<file path="src/rtl/fsm_test_ctrl_pkg.sv">
// Shared types and constants for the fsm_test_ctrl scenario controller.
// Optional input debounce filter is selected with FSM_TEST_DEBOUNCE_EN.
package fsm_test_pkg;

  localparam int CNT_W   = 32;
  localparam int STATE_W = 3;

  localparam int unsigned DEF_DEBOUNCE_CYCLES = 10;
  localparam int unsigned DEF_DELAY_CYCLES    = 400_000;
  localparam int unsigned DEF_PULSE_CYCLES    = 4;
  localparam int unsigned DEF_HOLDOFF_CYCLES  = 1_280_000;
  localparam int unsigned DEF_MAX_TRIGGERS    = 0;

  typedef enum logic [STATE_W-1:0] {
    ST_IDLE    = 3'd0,
    ST_ARMED   = 3'd1,
    ST_DELAY   = 3'd2,
    ST_TRIGGER = 3'd3,
    ST_HOLDOFF = 3'd4,
    ST_DONE    = 3'd5
  } state_t;

  // Down-counter reload: a phase of N cycles counts N-1..0; zero-length
  // phases still occupy one cycle.
  function automatic logic [CNT_W-1:0] load_val(input int unsigned cycles);
    return (cycles == 0) ? '0 : CNT_W'(cycles - 1);
  endfunction

endpackage

</file>
<file path="src/rtl/fsm_test_ctrl_if.sv">
// Front-end/detector signal bundle for fsm_test_ctrl; master drives the
// timing inputs, slave is the controller.
interface fsm_test_ctrl_if;
  import fsm_test_pkg::*;

  logic               start_signal;
  logic               fg_signal;
  logic               output_trigger;
  logic [STATE_W-1:0] scenario_state;
  logic [CNT_W-1:0]   counter_;

  modport master (
    output start_signal,
    output fg_signal,
    input  output_trigger,
    input  scenario_state,
    input  counter_
  );

  modport slave (
    input  start_signal,
    input  fg_signal,
    output output_trigger,
    output scenario_state,
    output counter_
  );

endinterface

</file>
<file path="src/rtl/fsm_test_ctrl_debounce.sv">
// 2-flop synchronizer followed by a stable-count filter when
// FSM_TEST_DEBOUNCE_EN is defined; otherwise the synchronizer output is used.
module fsm_debounce
  import fsm_test_pkg::*;
#(
  parameter int unsigned DEBOUNCE_CYCLES = DEF_DEBOUNCE_CYCLES
) (
  input  logic clock,
  input  logic reset,
  input  logic sig_i,
  output logic sig_o
);

  logic sync1_q;
  logic sync2_q;

  always_ff @(posedge clock) begin
    if (!reset) begin
      sync1_q <= 1'b0;
      sync2_q <= 1'b0;
    end else begin
      sync1_q <= sig_i;
      sync2_q <= sync1_q;
    end
  end

`ifdef FSM_TEST_DEBOUNCE_EN
  localparam int unsigned FILT_N = (DEBOUNCE_CYCLES < 1) ? 1 : DEBOUNCE_CYCLES;
  localparam int          FILT_W = $clog2(FILT_N + 1);

  logic [FILT_W-1:0] cnt_q, cnt_d;
  logic              filt_q, filt_d;

  // Any cycle agreeing with the filtered value restarts the stability count.
  always_comb begin
    filt_d = filt_q;
    cnt_d  = '0;
    if (sync2_q != filt_q) begin
      if (cnt_q == FILT_W'(FILT_N - 1)) begin
        filt_d = sync2_q;
      end else begin
        cnt_d = cnt_q + 1'b1;
      end
    end
  end

  always_ff @(posedge clock) begin
    if (!reset) begin
      cnt_q  <= '0;
      filt_q <= 1'b0;
    end else begin
      cnt_q  <= cnt_d;
      filt_q <= filt_d;
    end
  end

  assign sig_o = filt_q;
`else
  assign sig_o = sync2_q;
`endif

endmodule

</file>
<file path="src/rtl/fsm_test_ctrl.sv">
// Scenario controller: arms on start, fires one delayed trigger pulse per
// qualified fast-gate rise, then holds off. Input filtering via FSM_TEST_DEBOUNCE_EN.
module fsm_test_ctrl
  import fsm_test_pkg::*;
#(
  parameter int unsigned DEBOUNCE_CYCLES = DEF_DEBOUNCE_CYCLES,
  parameter int unsigned DELAY_CYCLES    = DEF_DELAY_CYCLES,
  parameter int unsigned PULSE_CYCLES    = DEF_PULSE_CYCLES,
  parameter int unsigned HOLDOFF_CYCLES  = DEF_HOLDOFF_CYCLES,
  parameter int unsigned MAX_TRIGGERS    = DEF_MAX_TRIGGERS
) (
  input logic           clock,
  input logic           reset,
  fsm_test_ctrl_if.slave bus
);

  function automatic logic [CNT_W-1:0] sat_inc(input logic [CNT_W-1:0] v);
    return (&v) ? v : v + 1'b1;
  endfunction

  logic start_f;
  logic fg_f;
  logic fg_prev_q;
  logic fg_rise;

  state_t           state_q, state_d;
  logic [CNT_W-1:0] tmr_q, tmr_d;
  logic [CNT_W-1:0] cnt_q, cnt_d;
  logic             trig_q;

  fsm_debounce #(.DEBOUNCE_CYCLES(DEBOUNCE_CYCLES)) u_start_deb (
    .clock (clock),
    .reset (reset),
    .sig_i (bus.start_signal),
    .sig_o (start_f)
  );

  fsm_debounce #(.DEBOUNCE_CYCLES(DEBOUNCE_CYCLES)) u_fg_deb (
    .clock (clock),
    .reset (reset),
    .sig_i (bus.fg_signal),
    .sig_o (fg_f)
  );

  assign fg_rise = fg_f & ~fg_prev_q;

  // Single down-counter is shared by DELAY, TRIGGER and HOLDOFF phases.
  always_comb begin
    state_d = state_q;
    tmr_d   = tmr_q;
    cnt_d   = cnt_q;
    case (state_q)
      ST_IDLE: begin
        if (start_f) begin
          state_d = ST_ARMED;
          cnt_d   = '0;
        end
      end
      ST_ARMED: begin
        if (!start_f) begin
          state_d = ST_IDLE;
        end else if (fg_rise) begin
          state_d = ST_DELAY;
          tmr_d   = load_val(DELAY_CYCLES);
        end
      end
      ST_DELAY: begin
        if (!start_f) begin
          state_d = ST_IDLE;
        end else if (tmr_q == '0) begin
          state_d = ST_TRIGGER;
          tmr_d   = load_val(PULSE_CYCLES);
          cnt_d   = sat_inc(cnt_q);
        end else begin
          tmr_d = tmr_q - 1'b1;
        end
      end
      ST_TRIGGER: begin
        if (tmr_q == '0) begin
          state_d = ST_HOLDOFF;
          tmr_d   = load_val(HOLDOFF_CYCLES);
        end else begin
          tmr_d = tmr_q - 1'b1;
        end
      end
      ST_HOLDOFF: begin
        if (tmr_q == '0) begin
          if ((MAX_TRIGGERS != 0) && (cnt_q == CNT_W'(MAX_TRIGGERS))) begin
            state_d = ST_DONE;
          end else if (start_f) begin
            state_d = ST_ARMED;
          end else begin
            state_d = ST_IDLE;
          end
        end else begin
          tmr_d = tmr_q - 1'b1;
        end
      end
      ST_DONE: begin
        if (!start_f) begin
          state_d = ST_IDLE;
        end
      end
      default: begin
        state_d = ST_IDLE;
      end
    endcase
  end

  // Trigger is registered from the next state so it aligns with TRIGGER.
  always_ff @(posedge clock) begin
    if (!reset) begin
      state_q   <= ST_IDLE;
      tmr_q     <= '0;
      cnt_q     <= '0;
      trig_q    <= 1'b0;
      fg_prev_q <= 1'b0;
    end else begin
      state_q   <= state_d;
      tmr_q     <= tmr_d;
      cnt_q     <= cnt_d;
      trig_q    <= (state_d == ST_TRIGGER);
      fg_prev_q <= fg_f;
    end
  end

  assign bus.output_trigger = trig_q;
  assign bus.scenario_state = state_q;
  assign bus.counter_       = cnt_q;

endmodule

</file>
<file path="src/flat_wrapper.sv">
// flat-port wrapper written by rule: the top's interface ports become plain ports
module fsm_test_ctrl_flat import fsm_test_pkg::*;
#(
  parameter int unsigned DEBOUNCE_CYCLES = DEF_DEBOUNCE_CYCLES,
  parameter int unsigned DELAY_CYCLES    = DEF_DELAY_CYCLES,
  parameter int unsigned PULSE_CYCLES    = DEF_PULSE_CYCLES,
  parameter int unsigned HOLDOFF_CYCLES  = DEF_HOLDOFF_CYCLES,
  parameter int unsigned MAX_TRIGGERS    = DEF_MAX_TRIGGERS
)
  (clock, reset, bus_start_signal, bus_fg_signal, bus_output_trigger, bus_scenario_state, bus_counter_);
  fsm_test_ctrl_if bus_i ();
  input logic clock;
  input logic reset;
  input wire logic [$bits(bus_i.start_signal)-1:0] bus_start_signal;
  input wire logic [$bits(bus_i.fg_signal)-1:0] bus_fg_signal;
  output wire logic [$bits(bus_i.output_trigger)-1:0] bus_output_trigger;
  output wire logic [$bits(bus_i.scenario_state)-1:0] bus_scenario_state;
  output wire logic [$bits(bus_i.counter_)-1:0] bus_counter_;
  assign bus_i.start_signal = bus_start_signal;
  assign bus_i.fg_signal = bus_fg_signal;
  assign bus_output_trigger = bus_i.output_trigger;
  assign bus_scenario_state = bus_i.scenario_state;
  assign bus_counter_ = bus_i.counter_;
  fsm_test_ctrl #(.DEBOUNCE_CYCLES(DEBOUNCE_CYCLES), .DELAY_CYCLES(DELAY_CYCLES), .PULSE_CYCLES(PULSE_CYCLES), .HOLDOFF_CYCLES(HOLDOFF_CYCLES), .MAX_TRIGGERS(MAX_TRIGGERS)) u_core (.clock(clock), .reset(reset), .bus(bus_i));
endmodule
</file>
<file path="config.mk">
export PLATFORM = asap7
export DESIGN_NAME = fsm_test_ctrl_flat
export DESIGN_NICKNAME = d
export VERILOG_FILES = /design/src/rtl/fsm_test_ctrl_pkg.sv /design/src/rtl/fsm_test_ctrl_if.sv /design/src/rtl/fsm_test_ctrl_debounce.sv /design/src/rtl/fsm_test_ctrl.sv /design/src/flat_wrapper.sv
export SDC_FILE = /design/constraint.sdc
export NUM_CORES = 1
export LEC_CHECK = 0
export BUFFER_PORTS_ARGS = -buffer_cell BUFx2_ASAP7_75t_R
export CAP_MARGIN = 20
export CORE_ASPECT_RATIO = 0.8
export CORE_UTILIZATION = 25
export CORNER = TC
export CTS_CLUSTER_SIZE = 10
export DETAILED_ROUTE_END_ITERATION = 8
export GPL_TIMING_DRIVEN = 0
export HOLD_SLACK_MARGIN = 5.0
export SYNTH_ARGS = -nofsm -noshare
export SYNTH_HDL_FRONTEND = slang
export SYNTH_SLANG_ARGS = --single-unit
</file>
<file path="constraint.sdc">
# times in ps, capacitances in fF
create_clock -name clock -period 430 [get_ports clock]
set_clock_uncertainty 5 [all_clocks]
set_input_delay 43 -clock clock [delete_from_list [all_inputs] [get_ports clock]]
set_output_delay 43 -clock clock [all_outputs]
set_load 2 [all_outputs]
</file>
==> results of run 1 <==
## per-stage QoR
step | instance area [um^2] | cells
finish | 72.9 | 695
global route | 72.9 | 695
floorplan | 64.8 | 533
CTS | 72.9 | 695
global placement | 70.8 | 678
detailed placement | 70.8 | 678
## state kept, by name, indices dropped and copies added (netlist names)
register / cells
u_core.u_start_deb.sync1_q: 1
u_core.u_start_deb.sig_o: 1
u_core.bus.scenario_state: 3
u_core.u_fg_deb.sig_o: 1
u_core.bus.output_trigger: 1
u_core.fg_prev_q: 1
u_core.u_fg_deb.sync1_q: 1
u_core.bus.counter_: 32
u_core.tmr_q: 32
## final cells by class
| class | count | area (um^2) | share of cell area |
|---|---|---|---|
| plain buffers | 32 | 2.71 | 0.0372 |
| clock buffers | 15 | 1.98 | 0.0272 |
| inverters | 73 | 3.21 | 0.0440 |
| multi-input cells | 355 | 37.6 | 0.516 |
| flip-flops and latches | 73 | 21.3 | 0.292 |
| well taps | 106 | 3.09 | 0.0424 |
| repair buffers | 41 | 2.99 | 0.0410 |
## layer usage
layer / vias to the layer above / GRT usage / share of wire
M2: 2849 / 0.147 / 0.47
M4: 30 / 0.0169 / 0.082
M5: 0 / 0.0148 / 0.020
M3: 269 / 0.0974 / 0.42
M7: - / 0 / 0
M1: 2040 / - / -
M6: 0 / 0 / 0
## logic make-up (layout without fill, tap and decap cells)
kind of cell,Yosys count,after routing,synth area share
AND/OR/NAND/NOR,221,221,0.323
AO/OA/AOI/OAI,130,130,0.247
buffers and inverters,105,161,0.0913
flip-flops,73,73,0.328
XOR/XNOR,4,4,0.00990
## worst max-delay path by stage
stage | start | endpoint | slack (ps) | cells after the start
floorplan | u_core.tmr_q[3]$_SDFFE_PN0P_ | u_core.tmr_q[30]$_SDFFE_PN0P_ | 74 | 8
global placement | u_core.tmr_q[3]$_SDFFE_PN0P_ | u_core.tmr_q[30]$_SDFFE_PN0P_ | 35 | 8
detailed placement | u_core.tmr_q[3]$_SDFFE_PN0P_ | u_core.tmr_q[30]$_SDFFE_PN0P_ | 31 | 8
CTS | u_core.tmr_q[3]$_SDFFE_PN0P_ | u_core.tmr_q[30]$_SDFFE_PN0P_ | 31 | 8
global route | u_core.tmr_q[3]$_SDFFE_PN0P_ | u_core.tmr_q[30]$_SDFFE_PN0P_ | 14 | 8
finish | u_core.tmr_q[3]$_SDFFE_PN0P_ | u_core.tmr_q[30]$_SDFFE_PN0P_ | 26 | 8
## cell usage in the layout, fill, tap and decap left out, types with 7 or more instances in the layout
cell type and n:
AND5x1 9, NAND2x1 22, OR3x1 35, AO221x1 8, OR5x1 8, OAI21x1 11, INVx1 72, AO21x1 25
AO32x1 13, AOI21x1 7, OR4x1 22, BUFx2 64, BUFx4 9, NOR2x1 12, AND2x2 29, OA211x2 16
OR2x2 10, AND4x1 20, OA21x2 29, AND3x1 47, DFFHQNx1 73
## repair_timing
| action | in CTS | in global routing |
|---|---|---|
| endpoints found under the setup margin | 0 | 0 |
| hold buffers | 2 | 0 |
| setup buffers | 0 | 0 |
| hold endpoints to repair | 2 | 0 |
## worst max-delay path, delay by kind of cell, from the launching register on
kind	cells	cell delay, ps
AND/OR/NAND/NOR	3	153
AO/OA/AOI/OAI	3	88
flip-flops	1	75
buffers and inverters	2	63
## power groups by stage
stage | Sequential (mW) | Clock, mW | Combinational (mW)
after CTS | 0.201 | 0.159 | 0.0245
after global placement | 0.210 | 0 | 0.0242
after floorplan | 0.210 | 0 | 0.0197
after detailed placement | 0.210 | 0 | 0.0241
after global routing | 0.201 | 0.166 | 0.0258
final | 0.201 | 0.157 | 0.0245
==> flow_metrics.tcl, run 1 <==
set metrics [dict create \
    status "complete, no violations" \
    cts_resized 0 \
    ff2ff_setup_slack_ps 26 \
    fillers 1192 \
    area_growth_syn_to_layout_pct 12.4 \
    cp_data_arrival_time_ps 451 \
    m3_length_um 642 \
    coreArea_um2 257 \
    yosys_register_bits 73 \
    wl_m4_um 124 \
    die-area_um2 328 \
    setup_violations 0 \
    synth_nets 537 \
    yosys.area.top_type_share 0.328 \
    peakVddDrop_mv 1.15 \
    grt_max_degree 12 \
    clockRootBuffer "BUFx4" \
    p_comb_frac 0.064 \
    drc 0 \
    fin_crit_ps 404 \
    yosysSeqAreaShare 0.328 \
    htree_levels 3 \
    synth_commonest_cells "DFFHQNx1 (73), INVx1 (72), AND3x1 (47)" \
    final_core_util 0.284 \
    yosysWarnings 1 \
    timing.critical_path.to_type "register" \
    fmax_mhz 2470 \
    final_hold_viol_count 0 \
    grtUsageTotal 0.0563 \
    nets 589 \
    clock_sinks 73 \
    fin_crit_sh 0.940 \
    slowest_stage "DFFHQNx1" \
    crit_fanout 10 \
    synth.most_common_cell "DFFHQNx1" \
    worst-setup-path-type "reg2reg" \
    cp.required_ps 477 \
    hpwl_um 1110 \
    setup_ws_ps 25.8 \
    hold_end "u_core.u_fg_deb.sync1_q$_SDFF_PN0_" \
    power_density_nw_per_um2 5250 \
    tightest_slew_ps 87.7 \
    holdWs_ps 9.75 \
    p_int_mw 0.295 \
    syn_inst 533 \
    cts.clk_slew.worst_paths_ps 23 \
    switching_share 0.228 \
    num_vias 5188 \
    drive_gt1_frac 0.319 \
    gp_congestion 0.567 \
    yosysTopAreaCell "DFFHQNx1" \
    clkPwrFrac 0.410 \
    maxSlewViolCount 0 \
    yosysUniqueCellTypes 33 \
    wl_um 1520 \
    cts.path.max_buffers 2 \
    rows 53 \
    pin_count 40 \
    antennaDiodeCount 0 \
    p_total_mw 0.382 \
    rr_startpoint "u_core.tmr_q[3]$_SDFFE_PN0P_" \
    fp.dieW_um 20.0 \
    synth_area_leaders "DFFHQNx1 (33%), AND3x1 (6.3%), INVx1 (4.9%)" \
    start_util 0.253 \
    ys.flop_type "DFFHQNx1" \
    p_leak_nw 74.9 \
    dp_slack_ps 30.6 \
    avgViaCountPerCell 7.46 \
    max-slew-margin-rel 0.726 \
    path_cells "AND4x1, AND2x2, AND4x1, OA21x2, BUFx3, BUFx3, OA31x2, OA21x2" \
    r2r_end "u_core.tmr_q[30]$_SDFFE_PN0P_" \
    numCtsBuffers 9 \
    first_iter_violations 171 \
    avgSynthCellArea_um2 0.122 \
    p_seq_frac 0.526 \
    io_buffers 39 \
    hp-start "bus_fg_signal" \
    hold_path_class "in2reg" \
    r2r.worst_path.cells 8 \
    holdPathStages 3 \
    antenna_left 0 \
    drtPass1Iterations 4 \
    fin_tns_setup_ps 0 \
    netlist_area_um2 64.8 \
    cts_tree "done" \
    routedWlPerCell_um 2.18 \
    switchingPower_mw 0.0871 \
    wl_m2_um 718 \
    cp-start-kind "register" \
    clk_latency_ps 65 \
    max_stage_delay_ps 75 \
    grt_pass1_wl_um 2350 \
    die_y_um 16.4 \
    async_flop_share 0 \
    grt_overflow_total 0 \
    grt_pass1_vias 4565 \
    drv_cap 0 \
    grt_setup_unrepaired "false" \
]
(Power assumes the default switching activity.)
==> run 2: changes to the inputs <==
Settings changed: CTS_BUF_LIST set to BUFx8_ASAP7_75t_R.
==> flow_metrics.tcl, run 2 (same netlist as run 1, synthesis figures left out) <==
set metrics [dict create \
    area_growth_syn_to_layout_pct 12.9 \
    holdPathStages 3 \
    ff2ff_setup_slack_ps 29 \
    numCtsBuffers 9 \
    seqCellArea_um2 21.3 \
    cts_setup_buffers 0 \
    grt_setup_unrepaired "false" \
    hold_end "u_core.u_start_deb.sync1_q$_SDFF_PN0_" \
    p_leak_nw 75.3 \
    cp_data_arrival_time_ps 437 \
    hp-start "bus_start_signal" \
    fmax_mhz 2500 \
    rr_startpoint "u_core.tmr_q[3]$_SDFFE_PN0P_" \
    cp.required_ps 466 \
    max_stage_delay_ps 73 \
    fin_crit_ps 401 \
    grt_pass1_wl_um 2350 \
    rows 53 \
    worst-setup-path-type "reg2reg" \
    grt_pass1_vias 4583 \
    r2r.worst_path.cells 8 \
    slowest_stage "DFFHQNx1" \
    clock_sinks 73 \
    dpl.cell_count 678 \
    coreArea_um2 257 \
    status "complete, no violations" \
    cp_top_family "simple AND/OR/NAND/NOR gates" \
    cts.path.max_buffers 2 \
    fillers 1190 \
    nets 589 \
    gp_congestion 0.567 \
    drv_cap 0 \
    die-area_um2 328 \
    clockRootBuffer "BUFx8" \
    final_hold_viol_count 0 \
    instances_no_fill 695 \
    drive_gt1_frac 0.317 \
    cts.clk_slew.worst_paths_ps 15 \
    final_core_util 0.285 \
    peakVddDrop_mv 1.53 \
    avgViaCountPerCell 7.45 \
    layout_common_cells "INVx1 (73), DFFHQNx1 (73), BUFx2 (63)" \
    timing.critical_path.to_type "register" \
    num_vias 5177 \
    clk_latency_ps 54 \
    setup_violations 0 \
    cp-start-kind "register" \
    antenna_left 0 \
    routedWlPerCell_um 2.17 \
    fin_tns_setup_ps 0 \
    maxSlewViolCount 0 \
    hpwl_um 1110 \
    r2r_end "u_core.tmr_q[30]$_SDFFE_PN0P_" \
    hold_path_class "in2reg" \
    multiInputGateArea_um2 37.6 \
    grt_overflow_total 0 \
    fin_crit_sh 0.932 \
    holdWs_ps 21.8 \
    antennaDiodeCount 0 \
    grtUsageTotal 0.0564 \
    drc 0 \
    drtPass1Iterations 4 \
    crit_fanout 10 \
    first_iter_violations 132 \
    tightest_slew_ps 86.2 \
    die_y_um 16.4 \
    start_util 0.253 \
    htree_levels 3 \
    cts_tree "done" \
    path_buf_inv 2 \
    pin_count 40 \
    grt_max_degree 12 \
    max-slew-margin-rel 0.731 \
    fp.dieW_um 20.0 \
    power_density_nw_per_um2 5430 \
    path_cells "AND4x1, AND2x2, AND4x1, OA21x2, BUFx3, BUFx3, OA31x2, OA21x2" \
    cp.depth 8 \
    wl_um 1510 \
    io_buffers 39 \
]
==> run 2: changes by cell type in the layout (fill, tap and decap cells not counted), sizes merged <==
cell / before / now
BUF: 88 / 85
INV: 73 / 76
==> run 2: power by group <==
part / switching, mW / internal (mW)
Sequential: 0.000670 / 0.203
Combinational: 0.0150 / 0.00944
Clock: 0.0736 / 0.0962
Total: 0.0893 / 0.308
==> run 2: cell type report <==
cell class | instances | area share
inverter | 73 | 0.0438
clock buffer | 12 | 0.0287
multi-input combinational | 355 | 0.514
timing repair buffer | 41 | 0.0408
tap | 106 | 0.0422
clock inverter | 3 | 0.00259
sequential | 73 | 0.291
buffer | 32 | 0.0371
==> run 2: timing repair <==
action,4_1_cts,5_1_grt
gates resized for setup,0,0
hold buffers,2,0
endpoints found under the hold margin,2,0
==> run 2: through the flow <==
step	worst slack [ps]	total power [mW]	instance area, um^2
floorplan	73.9	0.229	64.8
global placement	34.5	0.234	70.8
detailed placement	30.6	0.234	70.8
CTS	32.8	0.401	73.2
global route	15.7	0.408	73.2
finish	29.4	0.398	73.2
==> run 2: tightest hold or removal path: stages <==
cell    delay (ps)
BUFx2           15
BUFx2           18
AND2x2          18
==> run 2: metal layers <==
| layer | global-route usage | routed length, um | vias up |
|---|---|---|---|
| M7 | 0 | 0 | - |
| M6 | 0 | 0 | 0 |
| M5 | 0.0152 | 31 | 0 |
| M4 | 0.0169 | 128 | 34 |
| M3 | 0.0974 | 645 | 283 |
| M2 | 0.147 | 704 | 2820 |
| M1 | - | - | 2040 |
==> run 2: worst max-delay path by stage <==
stage / start / to / slack, ps
floorplan: u_core.tmr_q[3]$_SDFFE_PN0P_ / u_core.tmr_q[30]$_SDFFE_PN0P_ / 74
global placement: u_core.tmr_q[3]$_SDFFE_PN0P_ / u_core.tmr_q[30]$_SDFFE_PN0P_ / 35
detailed placement: u_core.tmr_q[3]$_SDFFE_PN0P_ / u_core.tmr_q[30]$_SDFFE_PN0P_ / 31
CTS: u_core.tmr_q[3]$_SDFFE_PN0P_ / u_core.tmr_q[30]$_SDFFE_PN0P_ / 33
global route: u_core.tmr_q[3]$_SDFFE_PN0P_ / u_core.tmr_q[30]$_SDFFE_PN0P_ / 16
finish: u_core.tmr_q[3]$_SDFFE_PN0P_ / u_core.tmr_q[30]$_SDFFE_PN0P_ / 29
==> run 3: changes to the inputs <==
Settings changed: SETUP_SLACK_MARGIN set to 50.0.
==> flow_metrics.tcl, run 3 (same netlist as run 1, synthesis figures left out) <==
set metrics [dict create \
    crit_fanout 10 \
    final_hold_viol_count 0 \
    antennaDiodeCount 0 \
    p_int_mw 0.308 \
    switchingPower_mw 0.0897 \
    numCtsBuffers 9 \
    routedWlPerCell_um 2.18 \
    layout_common_cells "INVx1 (73), DFFHQNx1 (72), BUFx2 (63)" \
    pin_count 40 \
    setup_ws_ps 56.5 \
    instances_no_fill 708 \
    avgViaCountPerCell 7.46 \
    dpl.cell_count 678 \
    cp-start-kind "register" \
    power_density_nw_per_um2 5350 \
    grt_pass1_wl_um 2360 \
    io_buffers 39 \
    cts.clk_slew.worst_paths_ps 17 \
    holdWs_ps 22.2 \
    wl_um 1540 \
    coreArea_um2 257 \
    drc 0 \
    max-slew-margin-rel 0.726 \
    final_common_cell "INVx1" \
    p_comb_frac 0.063 \
    gp_congestion 0.567 \
    worst-setup-path-type "reg2reg" \
    hold_path_class "in2reg" \
    grtUsageTotal 0.0567 \
    fin_area_um2 74.4 \
    drv_cap 0 \
    die_y_um 16.4 \
    num_vias 5282 \
    cp_data_arrival_time_ps 410 \
    area_growth_syn_to_layout_pct 14.8 \
    maxSlewViolCount 0 \
    htree_levels 3 \
    antenna_left 0 \
    fin_tns_setup_ps 0 \
    rows 53 \
    clock_sinks 73 \
    cts_tree "done" \
    grt_overflow_total 0 \
    timing.critical_path.to_type "register" \
    r2r.worst_path.cells 9 \
    fmax_mhz 2680 \
    setup_violations 0 \
    start_util 0.253 \
    m3_length_um 669 \
    p_leak_nw 78.4 \
    placed_cell_area_um2 70.8 \
    hpwl_um 1110 \
    holdPathStages 3 \
    fin_crit_ps 373 \
    cts.path.max_buffers 2 \
    grt_setup_unrepaired "true" \
    tightest_slew_ps 87.6 \
    grt_max_degree 12 \
    wl_m4_um 136 \
    drtPass1Iterations 4 \
    first_iter_violations 156 \
    switching_share 0.225 \
    clk_latency_ps 55 \
    cp.required_ps 467 \
    die-area_um2 328 \
    status "complete, no violations" \
    p_total_mw 0.398 \
    drive_gt1_frac 0.339 \
    fp.dieW_um 20.0 \
    dp_slack_ps 30.6 \
    clkPwrFrac 0.427 \
    grt_pass1_vias 4611 \
    p_seq_frac 0.510 \
    fin_crit_sh 0.869 \
    wl_m2_um 703 \
    final_core_util 0.290 \
    nets 602 \
    clockRootBuffer "BUFx8" \
    peakVddDrop_mv 1.53 \
    fillers 1190 \
]
run 3: cell type report:
class / count / area [um^2] / share of cell area
plain buffers: 32 / 2.71 / 0.0364
multi-input cells: 355 / 37.7 / 0.507
well taps: 106 / 3.09 / 0.0415
repair buffers: 54 / 4.13 / 0.0554
clock buffers: 12 / 2.10 / 0.0282
clock inverters: 3 / 0.190 / 0.00255
inverters: 73 / 3.21 / 0.0431
flip-flops and latches: 73 / 21.3 / 0.286
run 3: worst paths after layout:
check                                           to                                  start  slack (ps)
min          u_core.u_start_deb.sync1_q$_SDFF_PN0_                       bus_start_signal          22
min reg2reg    u_core.u_start_deb.sig_o$_SDFF_PN0_  u_core.u_start_deb.sync1_q$_SDFF_PN0_          42
max reg2reg          u_core.tmr_q[10]$_SDFFE_PN0P_          u_core.tmr_q[26]$_SDFFE_PN0P_          57
max                  u_core.tmr_q[10]$_SDFFE_PN0P_          u_core.tmr_q[26]$_SDFFE_PN0P_          57
run 3: routing by layer:
metal | share of wire | track usage
M7 | 0 | 0
M6 | 0 | 0
M5 | 0.021 | 0.0152
M4 | 0.088 | 0.0169
M3 | 0.43 | 0.0982
M2 | 0.46 | 0.147
run 3: repair_timing:
action,CTS,global route
setup buffers,2,11
hold buffers,2,0
hold endpoints to repair,2,0
setup endpoints to repair,12,10
resized for setup,3,2
run 3: power by group through the flow:
stage	clock, mW	sequential [mW]	combinational, mW
3_5_place_dp	0	0.210	0.0241
4_1_cts	0.173	0.203	0.0246
2_1_floorplan	0	0.210	0.0197
3_3_place_gp	0	0.210	0.0242
5_1_grt	0.179	0.203	0.0260
6_report	0.170	0.203	0.0249
run 3: critical path, cell delays in order (launching register included):
cell	delay, ps
DFFHQNx1	71
AND4x1	53
NAND2x1	14
OR4x1	37
BUFx2	31
AO21x1	28
BUFx2	34
BUFx3	38
NAND3x1	20
AND3x1	26
